The PDK used here is IHP SG13G2 with a modified .lib file: the timing, capacitance and power values were changed, while the .lef, .gds and wire RC files are unchanged. All results below are for the modified .lib, and differ from what the original PDK gives.

[config.mk]
export PLATFORM = ihp-sg13g2
export DESIGN_NAME = uart_rx_flex
export DESIGN_NICKNAME = d
export VERILOG_FILES = /design/src/rtl/flex_uart_pkg.sv /design/src/rtl/bit_synchronizer.sv /design/src/rtl/rx_fifo.sv /design/src/rtl/uart_rx_flex.sv
export SDC_FILE = /design/constraint.sdc
export NUM_CORES = 1
export LEC_CHECK = 0
export BUFFER_PORTS_ARGS = -buffer_cell sg13g2_buf_1
export CAP_MARGIN = 20
export CORE_UTILIZATION = 35
export CTS_BUF_LIST = sg13g2_buf_4
export DETAILED_ROUTE_END_ITERATION = 10
export LIB_FILES = /design/modified/sg13g2_stdcell_typ_1p20V_25C.lib
export SKIP_LAST_GASP = 1
export SLEW_MARGIN = 40
export SYNTH_ARGS = -nofsm -noshare
export SYNTH_HDL_FRONTEND = slang
export SYNTH_HIERARCHICAL = 1
export SYNTH_SLANG_ARGS = --single-unit
export TNS_END_PERCENT = 1
[constraint.sdc]
create_clock -name clk -period 2.7 [get_ports clk]
set_clock_uncertainty 0.2 [all_clocks]
set_input_delay 0.675 -clock clk [delete_from_list [all_inputs] [get_ports clk]]
set_output_delay 0.675 -clock clk [all_outputs]
set_load 0.03 [all_outputs]
[src/rtl/flex_uart_pkg.sv]
// Shared types for the flexible UART receiver: parity selection and receiver FSM states.
package flex_uart_pkg;

    typedef enum logic [1:0] {
        PAR_NONE = 2'b00,
        PAR_EVEN = 2'b01,
        PAR_ODD  = 2'b10
    } parity_mode_e;

    typedef enum logic [2:0] {
        IDLE,
        START,
        DATA,
        PARITY,
        STOP1,
        STOP2
    } rx_state_e;

    // Code 2'b11 has no meaning of its own and behaves like "no parity".
    function automatic parity_mode_e decode_parity(input logic [1:0] mode);
        case (mode)
            2'b01:   return PAR_EVEN;
            2'b10:   return PAR_ODD;
            default: return PAR_NONE;
        endcase
    endfunction

endpackage

[src/rtl/bit_synchronizer.sv]
// Multi-stage flop synchronizer for asynchronous level inputs, with a selectable reset value.
module bit_synchronizer #(
    parameter int               WIDTH     = 1,
    parameter int               STAGES    = 2,
    parameter logic [WIDTH-1:0] RESET_VAL = '0
) (
    input  logic             clk,
    input  logic             rst_n,
    input  logic [WIDTH-1:0] d,
    output logic [WIDTH-1:0] q
);

    logic [WIDTH-1:0] sync_reg [STAGES];

    always_ff @(posedge clk or negedge rst_n) begin
        if (!rst_n) begin
            for (int i = 0; i < STAGES; i++) begin
                sync_reg[i] <= RESET_VAL;
            end
        end else begin
            sync_reg[0] <= d;
            for (int i = 1; i < STAGES; i++) begin
                sync_reg[i] <= sync_reg[i-1];
            end
        end
    end

    assign q = sync_reg[STAGES-1];

endmodule

[src/rtl/rx_fifo.sv]
// Show-ahead receive FIFO; the head entry is presented whenever the FIFO is non-empty.
module rx_fifo #(
    parameter int WIDTH = 10,
    parameter int DEPTH = 4
) (
    input  logic                     clk,
    input  logic                     rst_n,
    input  logic                     wr_en,
    input  logic [WIDTH-1:0]         wr_data,
    input  logic                     rd_en,
    output logic [WIDTH-1:0]         rd_data,
    output logic                     empty,
    output logic                     full,
    output logic [$clog2(DEPTH):0]   count
);

    localparam int AW = $clog2(DEPTH);

    logic [WIDTH-1:0] mem [DEPTH];
    logic [AW:0]      wr_ptr_reg;
    logic [AW:0]      rd_ptr_reg;
    logic             do_wr;
    logic             do_rd;

    // Pointers carry one extra wrap bit so full and empty are distinguishable.
    assign count   = wr_ptr_reg - rd_ptr_reg;
    assign empty   = (count == '0);
    assign full    = (count == (AW+1)'(DEPTH));
    assign do_rd   = rd_en && !empty;
    assign do_wr   = wr_en && (!full || do_rd);
    assign rd_data = empty ? '0 : mem[rd_ptr_reg[AW-1:0]];

    always_ff @(posedge clk or negedge rst_n) begin
        if (!rst_n) begin
            wr_ptr_reg <= '0;
            rd_ptr_reg <= '0;
        end else begin
            if (do_wr) wr_ptr_reg <= wr_ptr_reg + 1'b1;
            if (do_rd) rd_ptr_reg <= rd_ptr_reg + 1'b1;
        end
    end

    always_ff @(posedge clk) begin
        if (do_wr) mem[wr_ptr_reg[AW-1:0]] <= wr_data;
    end

endmodule

[src/rtl/uart_rx_flex.sv]
// Oversampling UART receiver with runtime parity / stop-bit selection, error flags and a receive FIFO.
module uart_rx_flex
    import flex_uart_pkg::*;
#(
    parameter int DATA_BITS  = 8,
    parameter int OVERSAMPLE = 16,
    parameter int FIFO_DEPTH = 4
) (
    input  logic                          clk,
    input  logic                          rst_n,
    input  logic                          rx_in,
    input  logic [1:0]                    parity_mode,
    input  logic                          two_stop,
    input  logic                          rd_en,
    input  logic                          clear_errors,
    output logic [DATA_BITS-1:0]          rx_data,
    output logic                          rx_valid,
    output logic                          rx_perr,
    output logic                          rx_ferr,
    output logic                          framing_err,
    output logic                          parity_err,
    output logic                          overrun,
    output logic [$clog2(FIFO_DEPTH):0]   fifo_count
);

    localparam int              TW        = $clog2(OVERSAMPLE);
    localparam int              BW        = $clog2(DATA_BITS);
    localparam logic [TW-1:0]   TICK_LAST = TW'(OVERSAMPLE - 1);
    localparam logic [TW-1:0]   TICK_MID  = TW'(OVERSAMPLE / 2 - 1);
    localparam logic [BW-1:0]   BIT_LAST  = BW'(DATA_BITS - 1);

    logic                   rx_sync;
    rx_state_e              state_reg;
    logic [TW-1:0]          tick_reg;
    logic [BW-1:0]          bit_cnt_reg;
    logic [DATA_BITS-1:0]   shift_reg;
    logic                   par_acc_reg;
    logic                   perr_reg;
    logic                   ferr_reg;
    parity_mode_e           par_mode_reg;
    logic                   two_stop_reg;
    logic                   framing_err_reg;
    logic                   parity_err_reg;
    logic                   overrun_reg;

    logic                   sample;
    logic                   frame_done;
    logic                   frame_ferr;
    logic                   fifo_full;
    logic                   fifo_empty;
    logic [DATA_BITS+1:0]   fifo_rd_data;

    bit_synchronizer #(
        .WIDTH     (1),
        .STAGES    (2),
        .RESET_VAL (1'b1)
    ) u_sync (
        .clk   (clk),
        .rst_n (rst_n),
        .d     (rx_in),
        .q     (rx_sync)
    );

    // The tick counter restarts on the start edge, so mid-bit lands on TICK_MID in every bit.
    assign sample     = (state_reg != IDLE) && (tick_reg == TICK_MID);
    assign frame_done = sample && ((state_reg == STOP1 && !two_stop_reg) || state_reg == STOP2);
    assign frame_ferr = ferr_reg | ~rx_sync;

    always_ff @(posedge clk or negedge rst_n) begin
        if (!rst_n) begin
            state_reg    <= IDLE;
            tick_reg     <= '0;
            bit_cnt_reg  <= '0;
            shift_reg    <= '0;
            par_acc_reg  <= 1'b0;
            perr_reg     <= 1'b0;
            ferr_reg     <= 1'b0;
            par_mode_reg <= PAR_NONE;
            two_stop_reg <= 1'b0;
        end else begin
            if (state_reg == IDLE) tick_reg <= '0;
            else                   tick_reg <= (tick_reg == TICK_LAST) ? '0 : tick_reg + 1'b1;

            case (state_reg)
                IDLE: begin
                    if (!rx_sync) state_reg <= START;
                end
                START: begin
                    if (sample) begin
                        if (rx_sync) begin
                            state_reg <= IDLE;
                        end else begin
                            state_reg    <= DATA;
                            par_mode_reg <= decode_parity(parity_mode);
                            two_stop_reg <= two_stop;
                            bit_cnt_reg  <= '0;
                            par_acc_reg  <= 1'b0;
                            perr_reg     <= 1'b0;
                            ferr_reg     <= 1'b0;
                        end
                    end
                end
                DATA: begin
                    if (sample) begin
                        shift_reg   <= {rx_sync, shift_reg[DATA_BITS-1:1]};
                        par_acc_reg <= par_acc_reg ^ rx_sync;
                        bit_cnt_reg <= bit_cnt_reg + 1'b1;
                        if (bit_cnt_reg == BIT_LAST)
                            state_reg <= (par_mode_reg == PAR_NONE) ? STOP1 : PARITY;
                    end
                end
                PARITY: begin
                    if (sample) begin
                        perr_reg  <= (par_mode_reg == PAR_EVEN) ? (par_acc_reg ^ rx_sync)
                                                                : ~(par_acc_reg ^ rx_sync);
                        state_reg <= STOP1;
                    end
                end
                STOP1: begin
                    if (sample) begin
                        if (!rx_sync) ferr_reg <= 1'b1;
                        state_reg <= two_stop_reg ? STOP2 : IDLE;
                    end
                end
                STOP2: begin
                    if (sample) state_reg <= IDLE;
                end
                default: state_reg <= IDLE;
            endcase
        end
    end

    // Sticky flags: a new error on the write cycle wins over a simultaneous clear.
    always_ff @(posedge clk or negedge rst_n) begin
        if (!rst_n) begin
            framing_err_reg <= 1'b0;
            parity_err_reg  <= 1'b0;
            overrun_reg     <= 1'b0;
        end else begin
            if (frame_done && frame_ferr)  framing_err_reg <= 1'b1;
            else if (clear_errors)         framing_err_reg <= 1'b0;
            if (frame_done && perr_reg)    parity_err_reg  <= 1'b1;
            else if (clear_errors)         parity_err_reg  <= 1'b0;
            if (frame_done && fifo_full && !rd_en) overrun_reg <= 1'b1;
            else if (clear_errors)                 overrun_reg <= 1'b0;
        end
    end

    rx_fifo #(
        .WIDTH (DATA_BITS + 2),
        .DEPTH (FIFO_DEPTH)
    ) u_fifo (
        .clk     (clk),
        .rst_n   (rst_n),
        .wr_en   (frame_done),
        .wr_data ({perr_reg, frame_ferr, shift_reg}),
        .rd_en   (rd_en),
        .rd_data (fifo_rd_data),
        .empty   (fifo_empty),
        .full    (fifo_full),
        .count   (fifo_count)
    );

    assign rx_data     = fifo_rd_data[DATA_BITS-1:0];
    assign rx_ferr     = fifo_rd_data[DATA_BITS];
    assign rx_perr     = fifo_rd_data[DATA_BITS+1];
    assign rx_valid    = !fifo_empty;
    assign framing_err = framing_err_reg;
    assign parity_err  = parity_err_reg;
    assign overrun     = overrun_reg;

endmodule

[ihp-sg13g2_excerpts/config.mk]
# Some lines of ihp-sg13g2/config.mk
# The design's config.mk overrides what is set with ?=.
export DONT_USE_CELLS += \
sg13g2_lgcp_1 \
sg13g2_sighold \
sg13g2_slgcp_1 \
sg13g2_dfrbp_2
export IO_PLACER_V ?= Metal2
export IO_PLACER_H ?= Metal3
export CORE_MARGIN ?= 17.5
export PLACE_DENSITY ?= 0.65
export MIN_ROUTING_LAYER    ?= Metal2
export MAX_ROUTING_LAYER    ?= Metal5
[ihp-sg13g2_excerpts/tech.lef]
# Some lines of ihp-sg13g2/lef/sg13g2_tech.lef
LAYER Metal2
  TYPE ROUTING ;
  DIRECTION VERTICAL ;
  PITCH 0.48 ;
  WIDTH 0.20 ;
END Metal2
LAYER Metal3
  TYPE ROUTING ;
  DIRECTION HORIZONTAL ;
  PITCH 0.42 ;
  WIDTH 0.20 ;
END Metal3
LAYER Metal4
  TYPE ROUTING ;
  DIRECTION VERTICAL ;
  PITCH 0.48 ;
  WIDTH 0.20 ;
END Metal4
LAYER Metal5
  TYPE ROUTING ;
  DIRECTION HORIZONTAL ;
  PITCH 0.42 ;
  WIDTH 0.20 ;
END Metal5
# Some lines of ihp-sg13g2/lef/sg13g2_stdcell.lef
SITE CoreSite
  CLASS CORE ;
  SIZE 0.48 BY 3.78 ;
END CoreSite
[ihp-sg13g2_excerpts/setRC.tcl]
# Some lines of ihp-sg13g2/setRC.tcl
# Resistance in kohm and capacitance in pF, per um of wire. Final timing uses extracted values instead.
set_layer_rc -layer Metal2 -resistance 2.53519E-03 -capacitance 1.69121E-04
set_layer_rc -layer Metal3 -resistance 1.54329E-03 -capacitance 1.82832E-04
set_layer_rc -layer Metal4 -resistance 6.31424E-04 -capacitance 1.66454E-04
set_layer_rc -layer Metal5 -resistance 6.84051E-04 -capacitance 8.57431E-05
set_wire_rc -signal -resistance 2.07259E-03 -capacitance 1.73072E-04
set_wire_rc -clock -resistance 2.48603E-03 -capacitance 1.44812E-04
[ihp-sg13g2_excerpts/modified/cells.lib]
/* modified .lib (not the original values) */
/* An excerpt, not the whole library; the values are the modified ones that the flow read. Cells:
   for some kinds of gate, the type with the most total area after synthesis. It also covers part of
   the worst setup path after synthesis. Delay tables are given for some arcs of that path, cut to
   the rows and columns near its slews and loads. Of an arc's conditions, only those that set its
   delay on the path are kept. The other tables are samples, cut to their first index points. Other
   cells, attributes and tables are omitted. */
/* /design/modified/sg13g2_stdcell_typ_1p20V_25C.lib (modified) */
library (sg13g2_stdcell_typ_1p20V_25C) {
  delay_model : table_lookup;
  capacitive_load_unit (1,pf);
  leakage_power_unit : "1pW";
  time_unit : "1ns";
  voltage_unit : "1V";
  nom_voltage : 1.2;
  power_lut_template (POWER_7x7ds1) {
    variable_1 : input_transition_time;
    variable_2 : total_output_net_capacitance;
  }
  lu_table_template (TIMING_DELAY_7x7ds1) {
    variable_1 : input_net_transition;
    variable_2 : total_output_net_capacitance;
  }
  power_lut_template (passive_POWER_7x1ds1) {
    variable_1 : input_transition_time;
  }
  cell (sg13g2_a21oi_1) {
    area : 9.072;
    cell_leakage_power : 73.2653;
    pin (Y) {
      direction : "output";
      function : "!((A1*A2)+B1)";
      timing () {
        related_pin : "A1";
        timing_sense : negative_unate;
        timing_type : combinational;
        cell_rise (TIMING_DELAY_7x7ds1) {
          index_1 ("0.0186, 0.0966, 0.174");
          index_2 ("0.001, 0.0234, 0.039");
          values ( \
            "0.0656743, 0.250184, 0.37623", \
            "0.101707, 0.295627, 0.422267", \
            "0.121431, 0.333833, 0.462084" \
          );
        }
      }
    }
    pin (A1) {
      direction : "input";
      capacitance : 0.00331531;
    }
    pin (A2) {
      direction : "input";
      capacitance : 0.00335444;
    }
    pin (B1) {
      direction : "input";
      capacitance : 0.00316612;
    }
  }
  cell (sg13g2_and2_1) {
    area : 9.072;
    cell_leakage_power : 78.4377;
    pin (X) {
      direction : "output";
      function : "(A*B)";
      timing () {
        related_pin : "A";
        timing_sense : positive_unate;
        timing_type : combinational;
        cell_rise (TIMING_DELAY_7x7ds1) {
          index_1 ("0.0186, 0.0966");
          index_2 ("0.001, 0.0234, 0.039");
          values ( \
            "0.0848608, 0.172905, 0.228845", \
            "0.126064, 0.215354, 0.271196" \
          );
        }
      }
    }
    pin (A) {
      direction : "input";
      capacitance : 0.00261884;
    }
    pin (B) {
      direction : "input";
      capacitance : 0.0026122;
    }
  }
  cell (sg13g2_buf_4) {
    area : 14.5152;
    cell_leakage_power : 188.918;
    pin (X) {
      direction : "output";
      function : "A";
      timing () {
        related_pin : "A";
        timing_sense : positive_unate;
        timing_type : combinational;
        cell_fall (TIMING_DELAY_7x7ds1) {
          index_1 ("0.0966, 0.174");
          index_2 ("0.001, 0.0936");
          values ( \
            "0.150766, 0.249233", \
            "0.188033, 0.28965" \
          );
        }
      }
    }
    pin (A) {
      direction : "input";
      capacitance : 0.00410939;
    }
  }
  cell (sg13g2_dfrbpq_1) {
    area : 48.9888;
    cell_leakage_power : 193.996;
    pin (Q) {
      direction : "output";
      function : "IQ";
      timing () {
        related_pin : "CLK";
        timing_sense : non_unate;
        timing_type : rising_edge;
        cell_rise (TIMING_DELAY_7x7ds1) {
          index_1 ("0.0186, 0.0966");
          index_2 ("0.001, 0.0234");
          values ( \
            "0.314187, 0.445328", \
            "0.389705, 0.522001" \
          );
        }
      }
    }
    pin (CLK) {
      direction : "input";
      capacitance : 0.00351749;
      internal_power () {
        rise_power (passive_POWER_7x1ds1) {
          index_1 ("0.0186, 0.0966, 0.174");
          values ( \
            "0.0134771, 0.0130058, 0.013038" \
          );
        }
      }
    }
    pin (D) {
      direction : "input";
      capacitance : 0.00180292;
    }
    pin (RESET_B) {
      direction : "input";
      capacitance : 0.00646006;
    }
    ff (IQ,IQN) {
      clear : "RESET_B'";
      clocked_on : "CLK";
      next_state : "D";
    }
  }
  cell (sg13g2_inv_1) {
    area : 5.4432;
    cell_leakage_power : 44.1022;
    pin (Y) {
      direction : "output";
      function : "!(A)";
      timing () {
        related_pin : "A";
        timing_sense : negative_unate;
        timing_type : combinational;
        cell_fall (TIMING_DELAY_7x7ds1) {
          index_1 ("0.3294, 0.6408, 1.263");
          index_2 ("0.001, 0.0234");
          values ( \
            "0.0921141, 0.29209", \
            "0.118895, 0.400452", \
            "0.153965, 0.550705" \
          );
        }
      }
    }
    pin (A) {
      direction : "input";
      capacitance : 0.00326889;
    }
  }
  cell (sg13g2_mux2_1) {
    area : 18.144;
    cell_leakage_power : 165.047;
    pin (X) {
      direction : "output";
      function : "(!S*A0)+(S*A1)";
      timing () {
        related_pin : "S";
        timing_sense : negative_unate;
        timing_type : combinational;
        when : "(A0 * !A1)";
        cell_fall (TIMING_DELAY_7x7ds1) {
          index_1 ("0.174, 0.3294, 0.6408");
          index_2 ("0.001, 0.0234");
          values ( \
            "0.320822, 0.430194", \
            "0.371478, 0.481007", \
            "0.445572, 0.555141" \
          );
        }
      }
      internal_power () {
        related_pin : "S";
        rise_power (POWER_7x7ds1) {
          index_1 ("0.0186, 0.0966, 0.174");
          index_2 ("0.001, 0.0234");
          values ( \
            "0.0120721, 0.0125783", \
            "0.0119506, 0.0124312", \
            "0.0119091, 0.0122955" \
          );
        }
      }
    }
    pin (A0) {
      direction : "input";
      capacitance : 0.00269713;
    }
    pin (A1) {
      direction : "input";
      capacitance : 0.00279807;
    }
    pin (S) {
      direction : "input";
      capacitance : 0.0048988;
    }
  }
  cell (sg13g2_nand2_1) {
    area : 7.2576;
    cell_leakage_power : 58.4968;
    pin (Y) {
      direction : "output";
      function : "!(A*B)";
    }
    pin (A) {
      direction : "input";
      capacitance : 0.00395372;
    }
    pin (B) {
      direction : "input";
      capacitance : 0.00408002;
    }
  }
  cell (sg13g2_nand3_1) {
    area : 9.072;
    pin (Y) {
      direction : "output";
      function : "!(A*B*C)";
      timing () {
        related_pin : "A";
        timing_sense : negative_unate;
        timing_type : combinational;
        cell_fall (TIMING_DELAY_7x7ds1) {
          index_1 ("0.174, 0.3294");
          index_2 ("0.001, 0.0234");
          values ( \
            "0.149002, 0.439052", \
            "0.188174, 0.5415" \
          );
        }
      }
    }
    pin (A) {
      direction : "input";
      capacitance : 0.00394528;
    }
    pin (B) {
      direction : "input";
      capacitance : 0.004123;
    }
    pin (C) {
      direction : "input";
      capacitance : 0.00408146;
    }
  }
  cell (sg13g2_nor4_1) {
    area : 10.8864;
    pin (Y) {
      direction : "output";
      function : "!(A+B+C+D)";
      timing () {
        related_pin : "D";
        timing_sense : negative_unate;
        timing_type : combinational;
        cell_rise (TIMING_DELAY_7x7ds1) {
          index_1 ("0.0186, 0.0966");
          index_2 ("0.001, 0.0234");
          values ( \
            "0.0912415, 0.436076", \
            "0.122548, 0.468685" \
          );
        }
      }
    }
    pin (A) {
      direction : "input";
      capacitance : 0.00409185;
    }
    pin (B) {
      direction : "input";
      capacitance : 0.00411411;
    }
    pin (C) {
      direction : "input";
      capacitance : 0.00407209;
    }
    pin (D) {
      direction : "input";
      capacitance : 0.00388065;
    }
  }
  cell (sg13g2_nor4_2) {
    area : 21.7728;
    cell_leakage_power : 97.7721;
    pin (Y) {
      direction : "output";
      function : "!(A+B+C+D)";
      timing () {
        related_pin : "C";
        timing_sense : negative_unate;
        timing_type : combinational;
        cell_rise (TIMING_DELAY_7x7ds1) {
          index_1 ("0.174, 0.3294, 0.6408");
          index_2 ("0.0468, 0.078");
          values ( \
            "0.533654, 0.77076", \
            "0.596648, 0.83598", \
            "0.710674, 0.963976" \
          );
        }
      }
    }
    pin (A) {
      direction : "input";
      capacitance : 0.00788967;
    }
    pin (B) {
      direction : "input";
      capacitance : 0.00783251;
    }
    pin (C) {
      direction : "input";
      capacitance : 0.00777072;
    }
    pin (D) {
      direction : "input";
      capacitance : 0.00758154;
    }
  }
  cell (sg13g2_o21ai_1) {
    area : 9.072;
    cell_leakage_power : 94.98;
    pin (Y) {
      direction : "output";
      function : "!((A1+A2)*B1)";
      timing () {
        related_pin : "A1";
        timing_sense : negative_unate;
        timing_type : combinational;
        cell_rise (TIMING_DELAY_7x7ds1) {
          index_1 ("0.0186, 0.0966");
          index_2 ("0.001, 0.0234, 0.039");
          values ( \
            "0.12633, 0.422655, 0.62556", \
            "0.180208, 0.4839, 0.68734" \
          );
        }
      }
    }
    pin (A1) {
      direction : "input";
      capacitance : 0.00310183;
    }
    pin (A2) {
      direction : "input";
      capacitance : 0.00307335;
    }
    pin (B1) {
      direction : "input";
      capacitance : 0.00295286;
    }
  }
  cell (sg13g2_or4_1) {
    area : 14.5152;
    cell_leakage_power : 68.26;
    pin (X) {
      direction : "output";
      function : "(A+B+C+D)";
      timing () {
        related_pin : "A";
        timing_sense : positive_unate;
        timing_type : combinational;
        cell_rise (TIMING_DELAY_7x7ds1) {
          index_1 ("0.0186, 0.0966, 0.174");
          index_2 ("0.001, 0.0234, 0.039");
          values ( \
            "0.074305, 0.15091, 0.199514", \
            "0.121693, 0.19813, 0.24675", \
            "0.154439, 0.232234, 0.280677" \
          );
        }
      }
    }
    pin (A) {
      direction : "input";
      capacitance : 0.00300191;
    }
    pin (B) {
      direction : "input";
      capacitance : 0.00289669;
    }
    pin (C) {
      direction : "input";
      capacitance : 0.00285869;
    }
    pin (D) {
      direction : "input";
      capacitance : 0.00276346;
    }
  }
  cell (sg13g2_tiehi) {
    area : 7.2576;
    cell_leakage_power : 23.8071;
    pin (L_HI) {
      direction : "output";
      function : "1";
    }
  }
  cell (sg13g2_xnor2_1) {
    area : 14.5152;
    cell_leakage_power : 148.023;
    pin (Y) {
      direction : "output";
      function : "!(A^B)";
      timing () {
        related_pin : "A";
        timing_sense : non_unate;
        timing_type : combinational;
        cell_rise (TIMING_DELAY_7x7ds1) {
          index_1 ("0.0186, 0.0966, 0.174");
          index_2 ("0.001, 0.0234");
          values ( \
            "0.0685391, 0.234883", \
            "0.103242, 0.275415", \
            "0.124799, 0.310422" \
          );
        }
      }
      internal_power () {
        related_pin : "B";
        rise_power (POWER_7x7ds1) {
          index_1 ("0.0186, 0.0966, 0.174");
          index_2 ("0.001, 0.0234, 0.039");
          values ( \
            "0.00890922, 0.00887219, 0.00867007", \
            "0.00853157, 0.00870813, 0.00866523", \
            "0.00853782, 0.00872375, 0.00866216" \
          );
        }
      }
    }
    pin (A) {
      direction : "input";
      capacitance : 0.00803916;
    }
    pin (B) {
      direction : "input";
      capacitance : 0.00727628;
    }
  }
}
# results with the modified .lib
**Yosys cells after proc, flatten, opt, wreduce, memory -nomap -nowiden**

Memory sizes are Yosys's and may differ from the RTL's.
Index checks and enable logic that the tools add are counted.

- Word-level logic and storage cells: 113
- Input bits: 8
- Bits in writable memories: 40
- Memories kept: 1
- Output and inout port bits: 17
- Register bits after elaboration: 35

Memory list:

| name | depth | bits a word | rd ports | clocked after Yosys merged registers in | wr ports | RTL line | RTL |
|---|---|---|---|---|---|---|---|
| u_fifo.mem | 4 | 10 | 1 | 0 | 1 | rx_fifo.sv:19 | `logic [WIDTH-1:0] mem [DEPTH];` |

- Equality and inequality tests: 21
- Add/sub/neg operators: 5
- Bitwise logic cells: 4
- Muxes and demuxes: 35
- Reduce and logical (&&, ||, !) cells: 31

Operators by type and width:

| kind | number |
|---|---|
| 2-to-1 mux 3 bit | 12 |
| != test 2 bit (second input constant) | 9 |
| one-hot mux 3 bit (6 select lines) | 1 |
| 2-to-1 mux 1 bit | 13 |
| == test 3 bit (second input constant) | 4 |
| nonzero test 2 bit | 6 |
| 2-to-1 mux 10 bit | 1 |
| adder 3 x 1 -> 3 bit (second input constant) | 3 |
| logical AND 1 bit | 9 |
| 2-to-1 mux 4 bit | 2 |
| AND reduction 4 bit | 2 |
| AND reduction 7 bit | 1 |
| == test 3 x 2 -> 1 bit (second input constant) | 2 |
| logical NOT 3 bit | 2 |
| one-hot mux 1 bit (2 select lines) | 3 |
| one-hot mux 3 bit (2 select lines) | 1 |
| AND reduction 5 bit | 1 |
| adder 4 x 1 -> 4 bit (second input constant) | 1 |
| == test 2 x 1 -> 1 bit (second input constant) | 2 |
| == test 4 x 3 -> 1 bit (second input constant) | 1 |
| == test 4 bit (second input constant) | 1 |
| logical NOT 1 bit | 4 |
| one-hot mux 2 bit (2 select lines) | 1 |
| == test 3 x 1 -> 1 bit (second input constant) | 1 |
| other kinds (11) | 13 |

**Longest topological paths before layout**

- Depth in word-level cells: 8
- Gate-level depth with buffers: 7
- Mapped depth without buffers: 5

**Hierarchy**

Netlist, hierarchy kept.

By module, submodules not included:

| module | instances | sequential area each (um2) | cells an instance | area an instance (um2) |
|---|---|---|---|---|
| rx_fifo | 1 | 2253.5 | 148 | 3977.2 |
| uart_rx_flex | 1 | 1322.7 | 129 | 2424.0 |
| bit_synchronizer | 1 | 98.0 | 4 | 112.5 |

**Worst setup path after synthesis**

Ideal clock, no wire load.

- Path type: flip-flop to flip-flop
- From: register tick_reg[0]
- To: memory u_fifo.mem[0][8]
- Buffers on the path: 1
- Library setup time: 0.269 ns
- Data arrival time: 2.492 ns
- Period minus slack after synthesis: 2.961 ns
- Setup slack: -0.261 ns
- Stages on the path, launching flop included: 7
- Data required time: 2.231 ns
- Cell sequence: dfrbpq_1 > nand3_1 > buf_4 > nor4_1 > inv_1 > nor4_2 > mux2_1

- Word-level cells in the longest chain between the ends: 6

RTL lines:

| element | RTL line | RTL |
|---|---|---|
| start: declaration | uart_rx_flex.sv:34 | `logic [TW-1:0] tick_reg;` |
| start signal: assignment | uart_rx_flex.sv:82 | `else tick_reg <= (tick_reg == TICK_LAST) ? '0 : tick_reg + 1'b1;` |
| == test 4 x 3 -> 1 bit | uart_rx_flex.sv:65 | `assign sample = (state_reg != IDLE) && (tick_reg == TICK_MID);` |
| logical AND 1 bit | uart_rx_flex.sv:65 |  |
| logical AND 1 bit | uart_rx_flex.sv:66 | `assign frame_done = sample && ((state_reg == STOP1 && !two_stop_reg) \|\| state_reg == STOP2);` |
| net frame_done | uart_rx_flex.sv:47 | `logic frame_done;` |
| logical AND 1 bit | rx_fifo.sv:30 | `assign do_wr = wr_en && (!full \|\| do_rd);` |
| 2-to-1 mux 1 bit | rx_fifo.sv:44 | `if (do_wr) mem[wr_ptr_reg[AW-1:0]] <= wr_data;` |
| 2-to-1 mux 1 bit (implied by the code) | rx_fifo.sv:44 |  |
| end: declaration | rx_fifo.sv:19 |  |

The timed path passes the listed nets, and every way through them passes these cells.

**Worst setup path in the final report**

- From: register u_fifo.rd_ptr_reg[0]
- To: output fifo_count[2]

- Word-level cells in the longest chain between the ends: 1

RTL lines:

| element | RTL line | RTL |
|---|---|---|
| start: declaration | rx_fifo.sv:21 | `logic [AW:0] rd_ptr_reg;` |
| start signal: assignment | rx_fifo.sv:39 | `if (do_rd) rd_ptr_reg <= rd_ptr_reg + 1'b1;` |
| subtractor 3 bit | rx_fifo.sv:26 | `assign count = wr_ptr_reg - rd_ptr_reg;` |
| end: declaration | uart_rx_flex.sv:23 | `output logic [$clog2(FIFO_DEPTH):0] fifo_count` |

No other way between the ends.

**Use of the excerpt's cells after synthesis**

Instances and area:

| cell | number | area of all instances (um2) |
|---|---|---|
| dfrbpq_1 | 75 | 3674.2 |
| mux2_1 | 46 | 834.6 |
| xnor2_1 | 9 | 130.6 |
| and2_1 | 12 | 108.9 |
| o21ai_1 | 10 | 90.7 |
| nand2_1 | 12 | 87.1 |
| nor4_2 | 4 | 87.1 |
| inv_1 | 14 | 76.2 |
| buf_4 | 5 | 72.6 |
| a21oi_1 | 7 | 63.5 |
| nand3_1 | 5 | 45.4 |
| nor4_1 | 3 | 32.7 |
| or4_1 | 1 | 14.5 |
| tiehi | 1 | 7.3 |
| types not in the excerpt (21) | 77 | 1188.4 |
| total | 281 | 6513.6 |

**Cell delays on the worst setup path before layout**

Ideal clock, no wire load.

- Path type: flip-flop to flip-flop
- Clock arrival at the launching flip-flop: 0.0000 ns

Arcs:

| cell | arc | transitions | slew at the input (ns) | fanout | load capacitance (pF) | arc delay (ns) |
|---|---|---|---|---|---|---|
| dfrbpq_1 | CLK -> Q | rise -> rise | 0.0000 | 4 | 0.0202 | 0.4085 |
| nand3_1 | A -> Y | rise -> fall | 0.1828 | 1 | 0.0039 | 0.1897 |
| buf_4 | A -> X | fall -> fall | 0.1468 | 7 | 0.0297 | 0.2061 |
| nor4_1 | D -> Y | fall -> rise | 0.0628 | 5 | 0.0183 | 0.3753 |
| inv_1 | A -> Y | rise -> fall | 0.4634 | 3 | 0.0197 | 0.2996 |
| nor4_2 | C -> Y | fall -> rise | 0.2217 | 10 | 0.0494 | 0.5731 |
| mux2_1 | S -> X | rise -> fall | 0.6013 | 1 | 0.0018 | 0.4402 |

- Data arrival time: 2.4923 ns
- Data required time: 2.2310 ns
- Setup slack: -0.2613 ns

# results with the modified .lib
==> results.toml <==
[outcome]
outcome = "complete, but fails checks"
violations = "fanout limit, setup timing"

[global_routing]
gr-usage-all-layers = 0.0491
grt_pass1_vias = 2431
antenna_found_initial = 0
overflow = 0
grt_pass1_wl_um = 15900
grt_max_degree = 17

[floorplan]
dieHeight_um = 171
die_area_um2 = 29400
tap_cells = 0
initial_core_util = 0.362
num_io_pins = 25
num_rows = 35
die_x_um = 171
coreArea_um2 = 18000

[synth]
synth_top_area_frac = 0.564
syn_inst = 281
yosysWarnings = 5
avgSynthCellArea_um2 = 23.2
yosysSeqAreaShare = 0.564
ys_seq_elements = 75
ys_types = 35
yosys-top-cells-area = "dfrbpq_1 56%, mux2_1 13%, mux4_1 5.8%"
yosysTopAreaCell = "dfrbpq_1"
synth_area_um2 = 6510

[power]
switchingPower_w = 0.000760
leakagePower_nw = 292
switching_share = 0.216
p_per_area_nw_per_um2 = 464
vdd_drop_max_mv = 3.19
comb_power_share = 0.265
p_clk_frac = 0.151
p_seq_frac = 0.584
p_int_w = 0.00276

[finish]
areaGrowthSynthToFinish_pct = 16.5
n_antenna_cell = 0
finalNetCount = 403
design_area_um2 = 7590
nFillCells = 1064
finalNonFillerCells = 398
largest_register_ffs = 40
drive_gt1_frac = 0.181

[sta]
finalSetupTns_ns = -1.92
finalCritPeriodShare = 1.07
rsz0062_at_grt = "yes"
max_freq_ghz = 0.348
whs_ns = 0.174
maxSlewHeadroom = 0.792
finalSetupViolations = 19
slew_viol_final = 0
hold_violations = 0
drv_fanout = 1
period_minus_slack_ns = 2.88
setup_ws_ns = -0.177
worst_pin_slew_ns = 0.523

[worst_hold_path]
min_path_cells = 2
hp-class = "input pin to register"
worstHoldEndpoint = "u_sync/sync_reg[1]"
hp-start = "rx_in"

[cts]
cts.sinks = 75
root_buffer = "buf_4"
h-tree-depth = 4
clockBufferDepth = 2
clk_latency_ns = 0.48
path_clk_slew_ns = 0.07
cts_tree = "done"
cts_made_buffers = 17
postCtsHoldBufs = 0

[critical_path]
r2r_cells = 6
crit_path_start_kind = "register"
path_class = "register to primary output"
r2r_end = "u_fifo/mem[3][5]"
r2r_slack_ns = -0.04
arrival_ns = 2.00
crit_fanout = 7
r2r-start = "tick_reg[1]"
required_ns = 1.82
setup.worst_path.start = "u_fifo/rd_ptr_reg[0]"
cp-end-kind = "primary output"

[flow_run]
maxCapViolations = 0

[drt]
via_count = 2258
wl_per_cell_um = 24.8
dr.pass1.iters = 4
routed_wl_um = 9880
first_iter_violations = 86
via_per_inst = 5.67
drcViolationCount = 0
ant_nets = 0

[placement]
place_area_um2 = 7090
numPortBuffers = 24
hpwl_um = 7360
routabilityCongestion = 0.468
numPlacedInstances = 368
place_ws_ns = 0.0185
metal layers:
metal	routed length, um	track usage
Metal3	4160	0.0754
Metal2	5670	0.126
Metal4	51	0
Metal5	0	0
layout make-up:
class	instances	area, um^2	share of cell area
clock buffer	17	247	0.0325
clock inverter	5	27.2	0.00359
inverter	16	92.5	0.0122
multi-input combinational	173	2540	0.335
sequential	75	3680	0.485
tie	40	290	0.0383
timing repair buffer	72	709	0.0935
metrics by stage:
| stage | util | total power, W |
|---|---|---|
| 3_5_place_dp | 0.394 | 0.00297 |
| 3_3_place_gp | 0.394 | 0.00296 |
| 5_1_grt | 0.422 | 0.00364 |
| 4_1_cts | 0.417 | 0.00353 |
| 6_report | 0.422 | 0.00352 |
| 2_1_floorplan | - | 0.00285 |
synthesized netlist by cell type, drive strengths merged:
cell	number
dfrbpq	75
mux2	54
buf	16
inv	16
and2	12
nand2	12
nor2	11
mux4	10
o21ai	10
xnor2	9
a21oi	7
nor2b	7
nor4	7
xor2	6
nand2b	5
nand3	5
nand4	3
nor3	3
a21o	2
a221oi	2
a22oi	2
nand3b	2
or2	2
or3	1
or4	1
tiehi	1
power groups by stage:
stage          clock, W  combinational (W)  sequential [W]
2_1_floorplan         0           0.000774         0.00208
3_3_place_gp          0           0.000863         0.00209
3_5_place_dp          0           0.000871         0.00210
4_1_cts        0.000549           0.000924         0.00206
5_1_grt        0.000587           0.000994         0.00206
6_report       0.000533           0.000932         0.00206
cell families after synthesis:
family,count (synthesis),share of synthesized area
AO/OA/AOI/OAI,23,0.0354
XOR/XNOR,15,0.0334
buffers and inverters,32,0.0493
flip-flops,75,0.564
multiplexers,64,0.211
other,1,0.00111
AND/OR/NAND/NOR,71,0.106
critical path: stages (launching register included):
cell and delay, ns:
dfrbpq_2 0.45, buf_4 0.26, nand2b_1 0.21, a21oi_1 0.22, xnor2_1 0.16, buf_2 0.22
worst max-delay path by stage:
stage	slack, ns	depth (start not counted)	endpoint
5_1_grt	-0.32	5	rx_data[1]
3_3_place_gp	0.07	5	u_fifo/mem[1][8]
3_5_place_dp	0.02	5	u_fifo/mem[1][8]
6_report	-0.18	5	fifo_count[2]
4_1_cts	-0.22	4	rx_perr
2_1_floorplan	-0.06	6	u_fifo/mem[0][8]
layout by cell type, fill, tap and decap left out, types with 4 or more instances in the layout:
| master | Yosys | layout |
|---|---|---|
| mux2_2 | 8 | 8 |
| buf_1 | 4 | 49 |
| nand2_1 | 12 | 12 |
| xor2_1 | 6 | 6 |
| tiehi | 1 | 40 |
| nand3_1 | 5 | 5 |
| buf_8 | 2 | 7 |
| nand2b_1 | 4 | 4 |
| nor4_2 | 4 | 5 |
| o21ai_1 | 10 | 10 |
| nor2_1 | 11 | 11 |
| buf_4 | 5 | 25 |
| nor2b_1 | 7 | 7 |
| dfrbpq_1 | 75 | 70 |
| mux4_1 | 10 | 10 |
| a21oi_1 | 7 | 7 |
| buf_2 | 4 | 8 |
| dfrbpq_2 | 0 | 5 |
| mux2_1 | 46 | 46 |
| inv_1 | 14 | 18 |
| and2_2 | 0 | 9 |
| xnor2_1 | 9 | 9 |
what timing repair did:
action / in CTS / in global routing
pin swaps: 2 / 4
setup endpoints to repair: 23 / 57
resized for setup: 24 / 16
setup buffers: 8 / 0
Power figures use the tool's default switching activity.
